==> src/rtl/window_line_buffer_if.sv <==
// window_line_buffer_if: pixel-in / window-out handshake bundle for the sliding-window generator
interface window_line_buffer_if #(
   parameter int DW = 16,
   parameter int K  = 5,
   parameter int RW = 3,
   parameter int CW = 3
);
   logic                in_valid;
   logic                in_ready;
   logic [DW-1:0]       in_pixel;
   logic                win_valid;
   logic                win_ready;
   logic [K*K*DW-1:0]   win_data;
   logic [RW-1:0]       win_row;
   logic [CW-1:0]       win_col;
   logic                frame_done;
   modport master (output in_valid, in_pixel, win_ready,
                   input  in_ready, win_valid, win_data, win_row, win_col, frame_done);
   modport slave  (input  in_valid, in_pixel, win_ready,
                   output in_ready, win_valid, win_data, win_row, win_col, frame_done);
endinterface

==> src/rtl/window_line_buffer.sv <==
// window_line_buffer: raster-stream K x K sliding-window generator built on K-1 line buffers
module window_line_buffer #(
   parameter int IMG_W = 8,
   parameter int IMG_H = 8,
   parameter int K     = 5,
   parameter int DW    = 16
) (
   input  logic clk,
   input  logic rst_n,
   input  logic clear,
   window_line_buffer_if.slave bus
);
   localparam int RW = $clog2(IMG_H);
   localparam int CW = $clog2(IMG_W);
   logic [RW-1:0] row;
   logic [CW-1:0] col;
   logic [DW-1:0] lb  [K-1][IMG_W];
   logic [DW-1:0] win [K][K];
   logic [DW-1:0] vec [K];
   logic acc, emit, col_last;
   assign bus.in_ready   = !bus.win_valid | bus.win_ready;
   assign acc            = bus.in_valid & bus.in_ready & !clear;
   assign emit           = acc && row >= RW'(K-1) && col >= CW'(K-1);
   assign col_last       = col == CW'(IMG_W-1);
   assign bus.frame_done = bus.win_valid & bus.win_ready & !clear &
                           bus.win_row == RW'(IMG_H-1) & bus.win_col == CW'(IMG_W-1);
   // new column vector: oldest buffered row on top, incoming pixel at the bottom
   always_comb begin
      for (int r = 0; r < K-1; r++) vec[r] = lb[K-2-r][col];
      vec[K-1] = bus.in_pixel;
   end
   // line buffers shift down one row at the accepted column; contents need no reset
   always_ff @(posedge clk) begin
      if (acc) begin
         for (int i = K-2; i > 0; i--) lb[i][col] <= lb[i-1][col];
         lb[0][col] <= bus.in_pixel;
      end
   end
   // window array shifts left and takes the new column on the right
   always_ff @(posedge clk or negedge rst_n) begin
      if (!rst_n) begin
         for (int r = 0; r < K; r++)
            for (int c = 0; c < K; c++) win[r][c] <= '0;
      end else if (acc) begin
         for (int r = 0; r < K; r++) begin
            for (int c = 0; c < K-1; c++) win[r][c] <= win[r][c+1];
            win[r][K-1] <= vec[r];
         end
      end
   end
   // raster counters and the single output register stage
   always_ff @(posedge clk or negedge rst_n) begin
      if (!rst_n) begin
         row           <= '0;
         col           <= '0;
         bus.win_valid <= 1'b0;
         bus.win_row   <= '0;
         bus.win_col   <= '0;
      end else if (clear) begin
         row           <= '0;
         col           <= '0;
         bus.win_valid <= 1'b0;
      end else if (acc) begin
         col           <= col_last ? '0 : col + 1'b1;
         if (col_last) row <= (row == RW'(IMG_H-1)) ? '0 : row + 1'b1;
         bus.win_valid <= emit;
         if (emit) begin
            bus.win_row <= row;
            bus.win_col <= col;
         end
      end else if (bus.win_ready) begin
         bus.win_valid <= 1'b0;
      end
   end
   // flatten window[r][c] into the bus, row-major
   always_comb begin
      bus.win_data = '0;
      for (int r = 0; r < K; r++)
         for (int c = 0; c < K; c++) bus.win_data[(r*K+c)*DW +: DW] = win[r][c];
   end
   // a held window must not move until downstream takes it
   a_hold_stable: assert property (@(posedge clk) disable iff (!rst_n)
      bus.win_valid && !bus.win_ready |=> $stable(bus.win_data));
endmodule
==> src/flat_wrapper.sv <==
// flat-port wrapper written by rule: the top's interface ports become plain ports
module window_line_buffer_flat 
#(
   parameter int IMG_W = 8,
   parameter int IMG_H = 8,
   parameter int K     = 5,
   parameter int DW    = 16
)
  (clk, rst_n, clear, bus_in_valid, bus_in_pixel, bus_win_ready, bus_in_ready, bus_win_valid, bus_win_data, bus_win_row, bus_win_col, bus_frame_done);
  window_line_buffer_if #(.DW(DW), .K(K)) bus_i ();
  input  logic clk;
  input  logic rst_n;
  input  logic clear;
  input wire logic [$bits(bus_i.in_valid)-1:0] bus_in_valid;
  input wire logic [$bits(bus_i.in_pixel)-1:0] bus_in_pixel;
  input wire logic [$bits(bus_i.win_ready)-1:0] bus_win_ready;
  output wire logic [$bits(bus_i.in_ready)-1:0] bus_in_ready;
  output wire logic [$bits(bus_i.win_valid)-1:0] bus_win_valid;
  output wire logic [$bits(bus_i.win_data)-1:0] bus_win_data;
  output wire logic [$bits(bus_i.win_row)-1:0] bus_win_row;
  output wire logic [$bits(bus_i.win_col)-1:0] bus_win_col;
  output wire logic [$bits(bus_i.frame_done)-1:0] bus_frame_done;
  assign bus_i.in_valid = bus_in_valid;
  assign bus_i.in_pixel = bus_in_pixel;
  assign bus_i.win_ready = bus_win_ready;
  assign bus_in_ready = bus_i.in_ready;
  assign bus_win_valid = bus_i.win_valid;
  assign bus_win_data = bus_i.win_data;
  assign bus_win_row = bus_i.win_row;
  assign bus_win_col = bus_i.win_col;
  assign bus_frame_done = bus_i.frame_done;
  window_line_buffer #(.IMG_W(IMG_W), .IMG_H(IMG_H), .K(K), .DW(DW)) u_core (.clk(clk), .rst_n(rst_n), .clear(clear), .bus(bus_i));
endmodule
==> config.mk <==
export PLATFORM = asap7
export DESIGN_NAME = window_line_buffer_flat
export DESIGN_NICKNAME = d
export VERILOG_FILES = /design/src/rtl/window_line_buffer_if.sv /design/src/rtl/window_line_buffer.sv /design/src/flat_wrapper.sv
export SDC_FILE = /design/constraint.sdc
export NUM_CORES = 1
export LEC_CHECK = 0
export BUFFER_PORTS_ARGS = -buffer_cell BUFx2_ASAP7_75t_R
export CORE_MARGIN = 2
export CORE_UTILIZATION = 45
export CORNER = BC
export CTS_CLUSTER_DIAMETER = 50
export CTS_CLUSTER_SIZE = 10
export DETAILED_ROUTE_END_ITERATION = 7
export PLACE_DENSITY = 0.64
export SLEW_MARGIN = 20
export SYNTH_ARGS = -nofsm -noshare
export SYNTH_HDL_FRONTEND = slang
export SYNTH_SLANG_ARGS = --single-unit
==> constraint.sdc <==
# times in ps, capacitances in fF
create_clock -name clk -period 479 [get_ports clk]
set_input_delay 0 -clock clk [delete_from_list [all_inputs] [get_ports clk]]
set_output_delay 0 -clock clk [all_outputs]
set_load 1 [all_outputs]
== Yosys cells after proc, flatten, opt, wreduce, memory -nomap -nowiden ==
Memory sizes are Yosys's and may differ from the RTL's.
Index checks and enable logic that the tools add are counted.
Storage, ports and cells
  bits of input ports: 21
  register bits after elaboration: 413
  word-level logic and storage cells: 86
  output and inout bits: 409
  memories: 1
  memory bits (writable): 512
Memories
  u_core.lb: depth 4, bits a word 128, read ports 4, clocked after Yosys merged registers in 0, wr ports 4, RTL line window_line_buffer.sv:17  | logic [DW-1:0] lb [K-1][IMG_W];
Cells by class
  add/sub/neg operators: 2
  bitwise logic cells: 9
  $lt $le $gt $ge: 4
  eq/ne operators: 4
  reduce and logical (&&, ||, !) cells: 10
  multiplexer cells: 26
Operator list (number)
  binary-select mux 16 bit (select 3 bit): 4
  two-way mux 16 bit: 9
  two-way mux 128 bit: 1
  demux 16 bit (select 3 bit): 1
  two-way mux 3 bit: 7
  equality test 3 bit, second input constant: 4
  adder 3 x 1 -> 3 bit, second input constant: 2
  bitwise AND 1 bit: 6
  greater-or-equal comparator 3 bit, second input constant: 2
  greater-or-equal comparator 4 bit, second input constant: 1
  less-than comparator 4 x 1 -> 1 bit, second input constant: 1
  two-way mux 1 bit: 4
  NOT 3 -> 4 bit: 1
  nonzero test 2 bit: 2
  logical AND 1 bit: 3
  AND reduction 3 bit: 1
  nonzero test 3 bit: 1
  logical NOT 1 bit: 2
  AND reduction 2 bit: 1
  NOT 1 bit: 1
  OR 1 bit: 1

== Logic depth before layout (Yosys ltp) ==
Gate-level depths: netlist (run 1).
  depth in word-level cells: 8
  mapped depth: 9
  mapped depth without buffers: 5

== Worst setup path before layout (run 1) ==
No wires, ideal clock.
  path kind: register to register
  start: register u_core.col[0]
  end: memory u_core.lb[3][113] in the netlist's numbering
  data arrival time: 192.2 ps
  stages on the path, launching flop included: 7
  setup slack: 271.7 ps
  path through: DFFASRHQNx1 -> BUFx3 -> AND2x2 -> BUFx2 -> AO32x1 -> AOI211x1 -> OA21x2
RTL lines
  start: declaration: RTL line window_line_buffer.sv:16  | logic [CW-1:0] col;
  start signal: assignment: RTL line window_line_buffer.sv:64  | col <= col_last ? '0 : col + 1'b1;
  end: declaration: RTL line window_line_buffer.sv:17

==> metrics, run 1 <==
Post-CTS Hold Fix Bufs=147; CP Data Arrival Time=444 ps; first-pass GRT wire length=21880 um; DR WL/cell=2.730 um; initial detailed-routing violation count=1089; cell row count=133; r2r endpoint=u_core.lb[2][96]; status=completed; Period minus WS final=375.9 ps; DRC viols=0; clock transition at the registers of the reported paths=9 ps; MaxCap Viol Count=0; grt ovf=0; die height=40.18 um; # setup viols final=0; DPL Wire Length=9506 um; Min-Delay Path Class=in -> async; kind of critical path=reg -> reg; Primary FF master, synth=DFFHQNx1; most frequent cells after synthesis=AO21x1, DFFHQNx1, INVx1; post-synth top area share=26.58%; vias per inst=7.589; Critical Path Start Type=register; standby leakage power=382.5 nW; Detailed Route WL=14960 um; Yosys Warn Count=1; fmax=2661 MHz; master cell of the clock root buffer=BUFx8; antenna viol nets, final=0; Layout Nets=5100; DIE WIDTH=40.18 um; sequential area share after synthesis=51.93%; fin cells=5479; RSZ-0062 raised after global routing=no; syn_area_per_cell=0.1384 um2; number of global-route vias before repair=35190; total core area=1297 um2; post-CTS setup buffers=0; hold slack final=7.066 ps; DR vias=41580; post-synthesis cell count=4256; Num CTS Buffers=102; dpl ws=141.0 ps; number of diodes=0; CTS tree=built; post-placement cell count=5156; largest net degree at the start of global routing=126; most common cell in the netlist=AO21x1; Overall Power=0.01031 W; R2R cell count=7; CTS sink cnt=925; final worst setup slack=103.1 ps; All-Layer GR Usage=10.70%; Worst-Skew Late Latency=86 ps; Post-synth ARST share=44.65%; VDD IR max=0.005746 V; layout cell share with drive strength beyond 1=30.20%; most area-hungry cell type in the Yosys netlist=DFFASRHQNx1; Layout area overhead=15.43%; Final Cycle Share=78.47%; DRT Pass-1 Iters=5; Mapped Area=589.0 um2; Max H-tree Level=3; Yosys cell types=38; power density over cell area=15160 nW/um2; clk_skew=10.28 ps; # IOs=430; starting density of the core=45.40%; full die area=1614 um2; Filler cells=6755; Worst Path Required=547 ps; Rel. slew slack=25.83%; reg2reg setup slack=103 ps; Slew Limit Fails=0; flops & latches, synth=925; Post-Route Setup TNS=0 ps; CTS max path bufs=3; Synth area leaders=DFFASRHQNx1, DFFHQNx1, AO21x1, NOR2x1, OA21x2; Worst setup EP type=register; r2r startpoint=u_core.col[0]; CP max FO=44; final hold vios=0; placer congestion estimate=0.5638; Port Buf Inserts=429; slew of the pin with the lowest slew margin=237.3 ps
kinds of logic (layout without fill, tap and decap cells):
family	count (synthesis)	in the layout	share of synthesized area (%)
flip-flops	925	925	51.93
buffers and inverters	855	1333	8.337
AND/OR/NAND/NOR	1194	1194	17.79
other	1	413	0.007426
AO/OA/AOI/OAI	1279	1279	21.89
XOR/XNOR	2	2	0.05446
critical path, stage by stage (launching register included):
cell and delay [ps]:
DFFASRHQNx1 84, INVx1 52, NAND2x2 26, BUFx3 36, NOR2x2 36, BUFx6f 30, NOR2x1 18, AO21x1 15
flip-flops by register name (all words and copies together) (netlist names):
register,flops
u_core.lb,512
u_core.col,3
u_core.bus.win_data,400
u_core.bus.win_col,3
u_core.row,3
u_core.bus.win_row,3
u_core.bus.win_valid,1
worst max-delay path by stage:
| stage | startpoint | end | cells past startpoint |
|---|---|---|---|
| 2_1_floorplan | u_core.col[0] | u_core.lb[3][113] | 6 |
| 3_3_place_gp | u_core.col[0] | u_core.lb[0][103] | 7 |
| 3_5_place_dp | u_core.col[0] | u_core.lb[0][103] | 7 |
| 4_1_cts | u_core.col[0] | u_core.lb[0][96] | 8 |
| 5_1_grt | u_core.col[0] | u_core.lb[2][96] | 7 |
| 6_report | u_core.col[0] | u_core.lb[2][96] | 7 |
metrics by stage:
stage / util, % / area, um2
2_1_floorplan: - / 607.0
3_3_place_gp: 48.56 / 629.9
3_5_place_dp: 48.56 / 629.9
4_1_cts: 52.30 / 678.5
5_1_grt: 52.41 / 679.9
6_report: 52.41 / 679.9
power breakdown:
group / internal [W] / total (W) / leakage (nW) / switching [W]
registers: 0.00389 / 0.00425 / 123 / 0.000361
logic: 0.00141 / 0.00272 / 223 / 0.00130
clock network: 0.00210 / 0.00334 / 36.1 / 0.00124
area by class of cell:
| class | instances | area, um2 | area share, % |
|---|---|---|---|
| Timing Repair Buffer | 650 | 51.61 | 7.591 |
| Tap cell | 333 | 9.710 | 1.428 |
| Clock inverter | 4 | 0.8165 | 0.1201 |
| Clock buffer | 167 | 37.00 | 5.443 |
| Inverter | 512 | 22.42 | 3.298 |
| Tie cell | 413 | 18.06 | 2.657 |
| Sequential cell | 925 | 305.9 | 44.99 |
| Multi-Input combinational cell | 2475 | 234.4 | 34.48 |
layout by cell type (no fill, tap or decap), types with 37 or more instances in the layout:
master / Yosys / layout
NOR2x1: 452 / 447
BUFx3: 38 / 40
DFFHQNx1: 512 / 512
AND2x2: 186 / 185
TIEHIx1: 1 / 413
OA211x2: 93 / 93
BUFx2: 290 / 636
OA21x2: 373 / 373
INVx1: 511 / 511
OR2x2: 37 / 37
NAND2x1: 127 / 127
DFFASRHQNx1: 413 / 413
AO21x1: 649 / 649
BUFx16f: 0 / 99
OR3x1: 358 / 358
layer usage:
metal	GRT usage [%]	part of all wire (%)	wire length, um	up-vias
M1	-	-	-	15160
M2	26.89	40	5937	23360
M3	20.54	46	6859	2605
M4	2.505	11	1630	456
M5	2.542	3.5	529	0
M6	0	0	0	0
M7	0	0	0	-
Note: power is estimated with default switching activity, not from simulation.
==> run 2: changes to the inputs <==
ABC_AREA = 1   (was not set)
clock period = 390 ps   (was 479 ps; I/O delays follow)
==> run 2 against run 1 <==
Effect of this change: core utilization shrank 0.70 points; hold slack gained 4.3 ps; power grew 14%.
==> metrics, run 2 <==
first-pass GRT wire length=25320 um; most common cell in the netlist=OAI21x1; All-Layer GR Usage=11.16%; Layout Nets=5932; Post-synth ARST share=44.65%; DR vias=46690; flops & latches, synth=925; Yosys Warn Count=1; status=completed; fmax=2869 MHz; Worst Path Required=457 ps; r2r startpoint=u_core.bus.win_valid; Placed Area=712.9 um2; slew of the pin with the lowest slew margin=294.7 ps; sequential area share after synthesis=45.62%; power density over cell area=15420 nW/um2; Most Crowded Layer GR=M2; post-synth top area share=23.35%; DIE WIDTH=42.60 um; clock transition at the registers of the reported paths=10 ps; Slew Limit Fails=0; Detailed Route WL=17320 um; Worst Hold Launch=clear; kind of critical path=reg -> reg; DR WL/cell=2.735 um; GR M4 Demand/Resource=3.020%; VDD IR max=0.006027 V; number of diodes=0; most area-hungry cell type in the Yosys netlist=DFFASRHQNx1; most frequent cells after synthesis=OAI21x1, NOR2x1, INVx1; Num CTS Buffers=102; routed wl M3=7813 um; DRC viols=0; CP Data Arrival Time=415 ps; full die area=1815 um2; master cell of the clock root buffer=BUFx8; CP max FO=105; starting density of the core=45.42%; M2 Resource Use GR=28.87%; Post-Route Setup TNS=0 ps; final hold vios=0; cell row count=142; total core area=1476 um2; # setup viols final=0; antenna viol nets, final=0; Mapped Area=670.5 um2; DPL Wire Length=11210 um; wl on M2=6992 um; Max H-tree Level=3; CTS sink cnt=925; initial detailed-routing violation count=989; Final Cycle Share=89.36%; Reg with most FFs=u_core.lb; Rel. slew slack=7.896%; clk_skew=13.34 ps; vias per inst=7.373; Critical Path Source=u_core.bus.win_valid; # IOs=430; M3 usage=20.99%; commonest non-fill, non-tap cell in the layout=OAI21x1; Overall Power=0.01177 W; standby leakage power=416.3 nW; number of global-route vias before repair=40510; Worst setup EP type=register; post-synthesis cell count=5087; Yosys cell types=30; post-CTS setup buffers=0; Worst-Skew Late Latency=90 ps; layout cell share with drive strength beyond 1=14.98%; M4 wire length=2104 um; DRT Pass-1 Iters=4; most frequent cells in the layout=OAI21x1, NOR2x1, BUFx2; placer congestion estimate=0.5567; MaxCap Viol Count=0; Layout area overhead=13.85%; Critical Path Start Type=register; Port Buf Inserts=429; Period minus WS final=348.5 ps; Primary FF master, synth=DFFHQNx1; RSZ-0062 raised after global routing=no; die height=42.60 um; CTS max path bufs=3; CTS tree=built; final worst setup slack=41.50 ps; grt ovf=0; syn_area_per_cell=0.1318 um2; hold slack final=11.32 ps; max reg flops=512; Post-CTS Hold Fix Bufs=158; Synth area leaders=DFFASRHQNx1, DFFHQNx1, OAI21x1, NOR2x1, NAND2x1; fin area=763.4 um2; Min-Delay Path Class=in -> reg; largest net degree at the start of global routing=124; dpl ws=74.02 ps
## run 2: area by class of cell
cell class | count | area (um2)
well taps | 356 | 10.38
multi-input cells | 3125 | 306.5
tie cells | 413 | 18.06
flip-flops and latches | 925 | 305.9
clock inverters | 5 | 1.954
inverters | 646 | 28.50
clock buffers | 164 | 36.54
fillers | 7717 | 712.8
repair buffers | 698 | 55.62
## run 2: path summary, 6_finish.rpt
path                       slack [ps]  cells after the start                       end
setup / recovery                   41                      9   u_core.bus.win_data[70]
hold / removal                     11                      9             u_core.row[2]
setup reg to reg                   41                      9   u_core.bus.win_data[70]
hold reg to reg                    36                      1          u_core.lb[0][50]
max in group asynchronous         199                      8   u_core.bus.win_data[29]
min in group asynchronous          14                      7  u_core.bus.win_data[271]
## run 2: cells by family after synthesis
family / synth area share [%]
flops: 45.62
xor+xnor: 0.02392
other cells: 0.006523
compound gates: 26.36
simple gates: 19.25
buf+inv: 8.741
## run 2: worst max-delay path, stage by stage (launching register included)
cell	delay [ps]
DFFASRHQNx1	49
OAI21x1	13
BUFx2	15
BUFx2	16
NOR2x2	17
BUFx6f	29
BUFx6f	33
NOR2x1	32
AOI21x1	13
NAND2x1	10
## run 2: routing by layer
layer | part of all wire [%] | vias up
M1 | - | 17230
M2 | 40 | 26200
M3 | 45 | 2909
M4 | 12 | 347
M5 | 2.3 | 0
M6 | 0 | 0
M7 | 0 | -
## run 2: power by group
part           switching, W  internal [W]
clock               0.00156       0.00258
sequential         0.000467       0.00426
combinational       0.00167       0.00123
total               0.00370       0.00807
## run 2: per-stage QoR
stage	utilization, %	cells
final	51.71	6332
after global routing	51.71	6332
after CTS	51.69	6331
after detailed placement	48.30	6004
after global placement	48.30	6004
after floorplan	-	5499
==> run 3: changes to the inputs <==
PLACE_DENSITY = not set   (was 0.64)
PLACE_DENSITY_LB_ADDON = 0.1   (was not set)
REMOVE_ABC_BUFFERS = 1   (was not set)
==> run 3 against run 2 <==
Effect of this change: sequential share of layout area about the same; die area did not move; core utilization barely moved; power is 0.99% lower; setup slack improved by 19 ps; highest routed layer unchanged.
==> metrics, run 3 (synthesized netlist as in run 2, its figures left out) <==
Min-Delay Path Class=in -> reg; number of global-route vias before repair=40910; status=completed; Final Util=51.72%; placer congestion estimate=0.5425; clk_skew=10.11 ps; DIE WIDTH=42.60 um; Reg with most FFs=u_core.lb; full die area=1815 um2; r2r startpoint=u_core.bus.win_valid; CTS tree=built; fin area=763.5 um2; Post-CTS Hold Fix Bufs=156; Layout area overhead=13.86%; DRC viols=0; vias per inst=7.159; cell row count=142; MaxCap Viol Count=0; Layout Nets=5937; commonest non-fill, non-tap cell in the layout=OAI21x1; DRT Pass-1 Iters=4; kind of critical path=reg -> reg; CP Data Arrival Time=395 ps; layout cell share with drive strength beyond 1=15.13%; routed wl M3=7664 um; most frequent cells in the layout=OAI21x1, NOR2x1, BUFx2; antenna viol nets, final=0; RSZ-0062 raised after global routing=no; All-Layer GR Usage=10.40%; total core area=1476 um2; Rel. slew slack=31.46%; DPL Wire Length=9668 um; Worst setup EP type=register; # setup viols final=0; VDD IR max=0.005438 V; starting density of the core=45.42%; Slew Limit Fails=0; dpl ws=96.29 ps; CTS max path bufs=3; final hold vios=0; Placed Area=714.0 um2; hold slack final=12.23 ps; die height=42.60 um; initial detailed-routing violation count=867; clock transition at the registers of the reported paths=9 ps; Max H-tree Level=3; Worst Path Required=455 ps; CP max FO=49; wl on M2=6651 um; max reg flops=512; Final Cycle Share=84.54%; Detailed Route WL=15960 um; Port Buf Inserts=429; post-CTS setup buffers=0; Critical Path Source=u_core.bus.win_valid; slew of the pin with the lowest slew margin=219.3 ps; Worst-Skew Late Latency=87 ps; Critical Path Start Type=register; fmax=3033 MHz; DR WL/cell=2.516 um; # IOs=430; power density over cell area=15260 nW/um2; DR vias=45410; Period minus WS final=329.7 ps; number of diodes=0; standby leakage power=416.6 nW; grt ovf=0; largest net degree at the start of global routing=108; Num CTS Buffers=102; master cell of the clock root buffer=BUFx8; final worst setup slack=60.31 ps; CTS sink cnt=925; M4 wire length=1321 um; Worst Hold Launch=bus_in_pixel[15]; first-pass GRT wire length=24030 um
-- run 3: cell count changes in the layout (fill, tap and decap cells not counted), sizes merged --
cell,previous run,this run
BUF,862,873
CKINVDC,4,0
INV,647,651
-- run 3: critical path, stage by stage, from the launching register on --
cell and delay, ps:
DFFASRHQNx1 50, OAI21x1 8, BUFx2 14, BUFx2 16, NOR2x2 26, NAND2x2 16
BUFx6f 29, INVx1 29, BUFx3 30, AOI21x1 14, NAND2x1 10
-- run 3: cell type report --
cell class | instances | area (um2)
fillers | 7958 | 712.7
multi-input cells | 3125 | 306.5
flip-flops and latches | 925 | 305.9
repair buffers | 703 | 56.50
clock buffers | 170 | 36.97
inverters | 646 | 28.50
tie cells | 413 | 18.06
well taps | 356 | 10.38
clock inverters | 5 | 0.7290
-- run 3: path summary, 6_finish.rpt --
kind                            slack (ps)                       end  depth (start not counted)
worst max-delay path                    60   u_core.bus.win_data[69]                         10
worst min-delay path                    12  u_core.bus.win_data[399]                          9
worst max register to register          60   u_core.bus.win_data[69]                         10
worst min register to register          36          u_core.lb[0][54]                          1
max in group asynchronous              275   u_core.bus.win_data[81]                          7
min in group asynchronous               17  u_core.bus.win_data[246]                          6
-- run 3: per-stage QoR --
step,total power [W],setup TNS (ps),instances
2_1_floorplan,0.007293,-1372450,5109
3_3_place_gp,0.007574,0,6011
3_5_place_dp,0.007589,0,6011
4_1_cts,0.01173,0,6342
5_1_grt,0.01203,0,6343
6_report,0.01165,0,6343
-- run 3: layer usage --
| layer | track usage (%) | share of wire (%) | vias to the layer above |
|---|---|---|---|
| M6 | 0 | 0 | 0 |
| M2 | 25.84 | 42 | 25810 |
| M4 | 2.522 | 8.3 | 369 |
| M3 | 20.77 | 48 | 1981 |
| M1 | - | - | 17250 |
| M5 | 1.611 | 2.0 | 0 |
| M7 | 0 | 0 | - |
-- run 3: power breakdown --
group / switching [W] / internal, W / leakage [nW]
sequential: 0.000465 / 0.00426 / 122
combinational: 0.00158 / 0.00123 / 259
clock: 0.00154 / 0.00258 / 36.0
total: 0.00359 / 0.00807 / 417
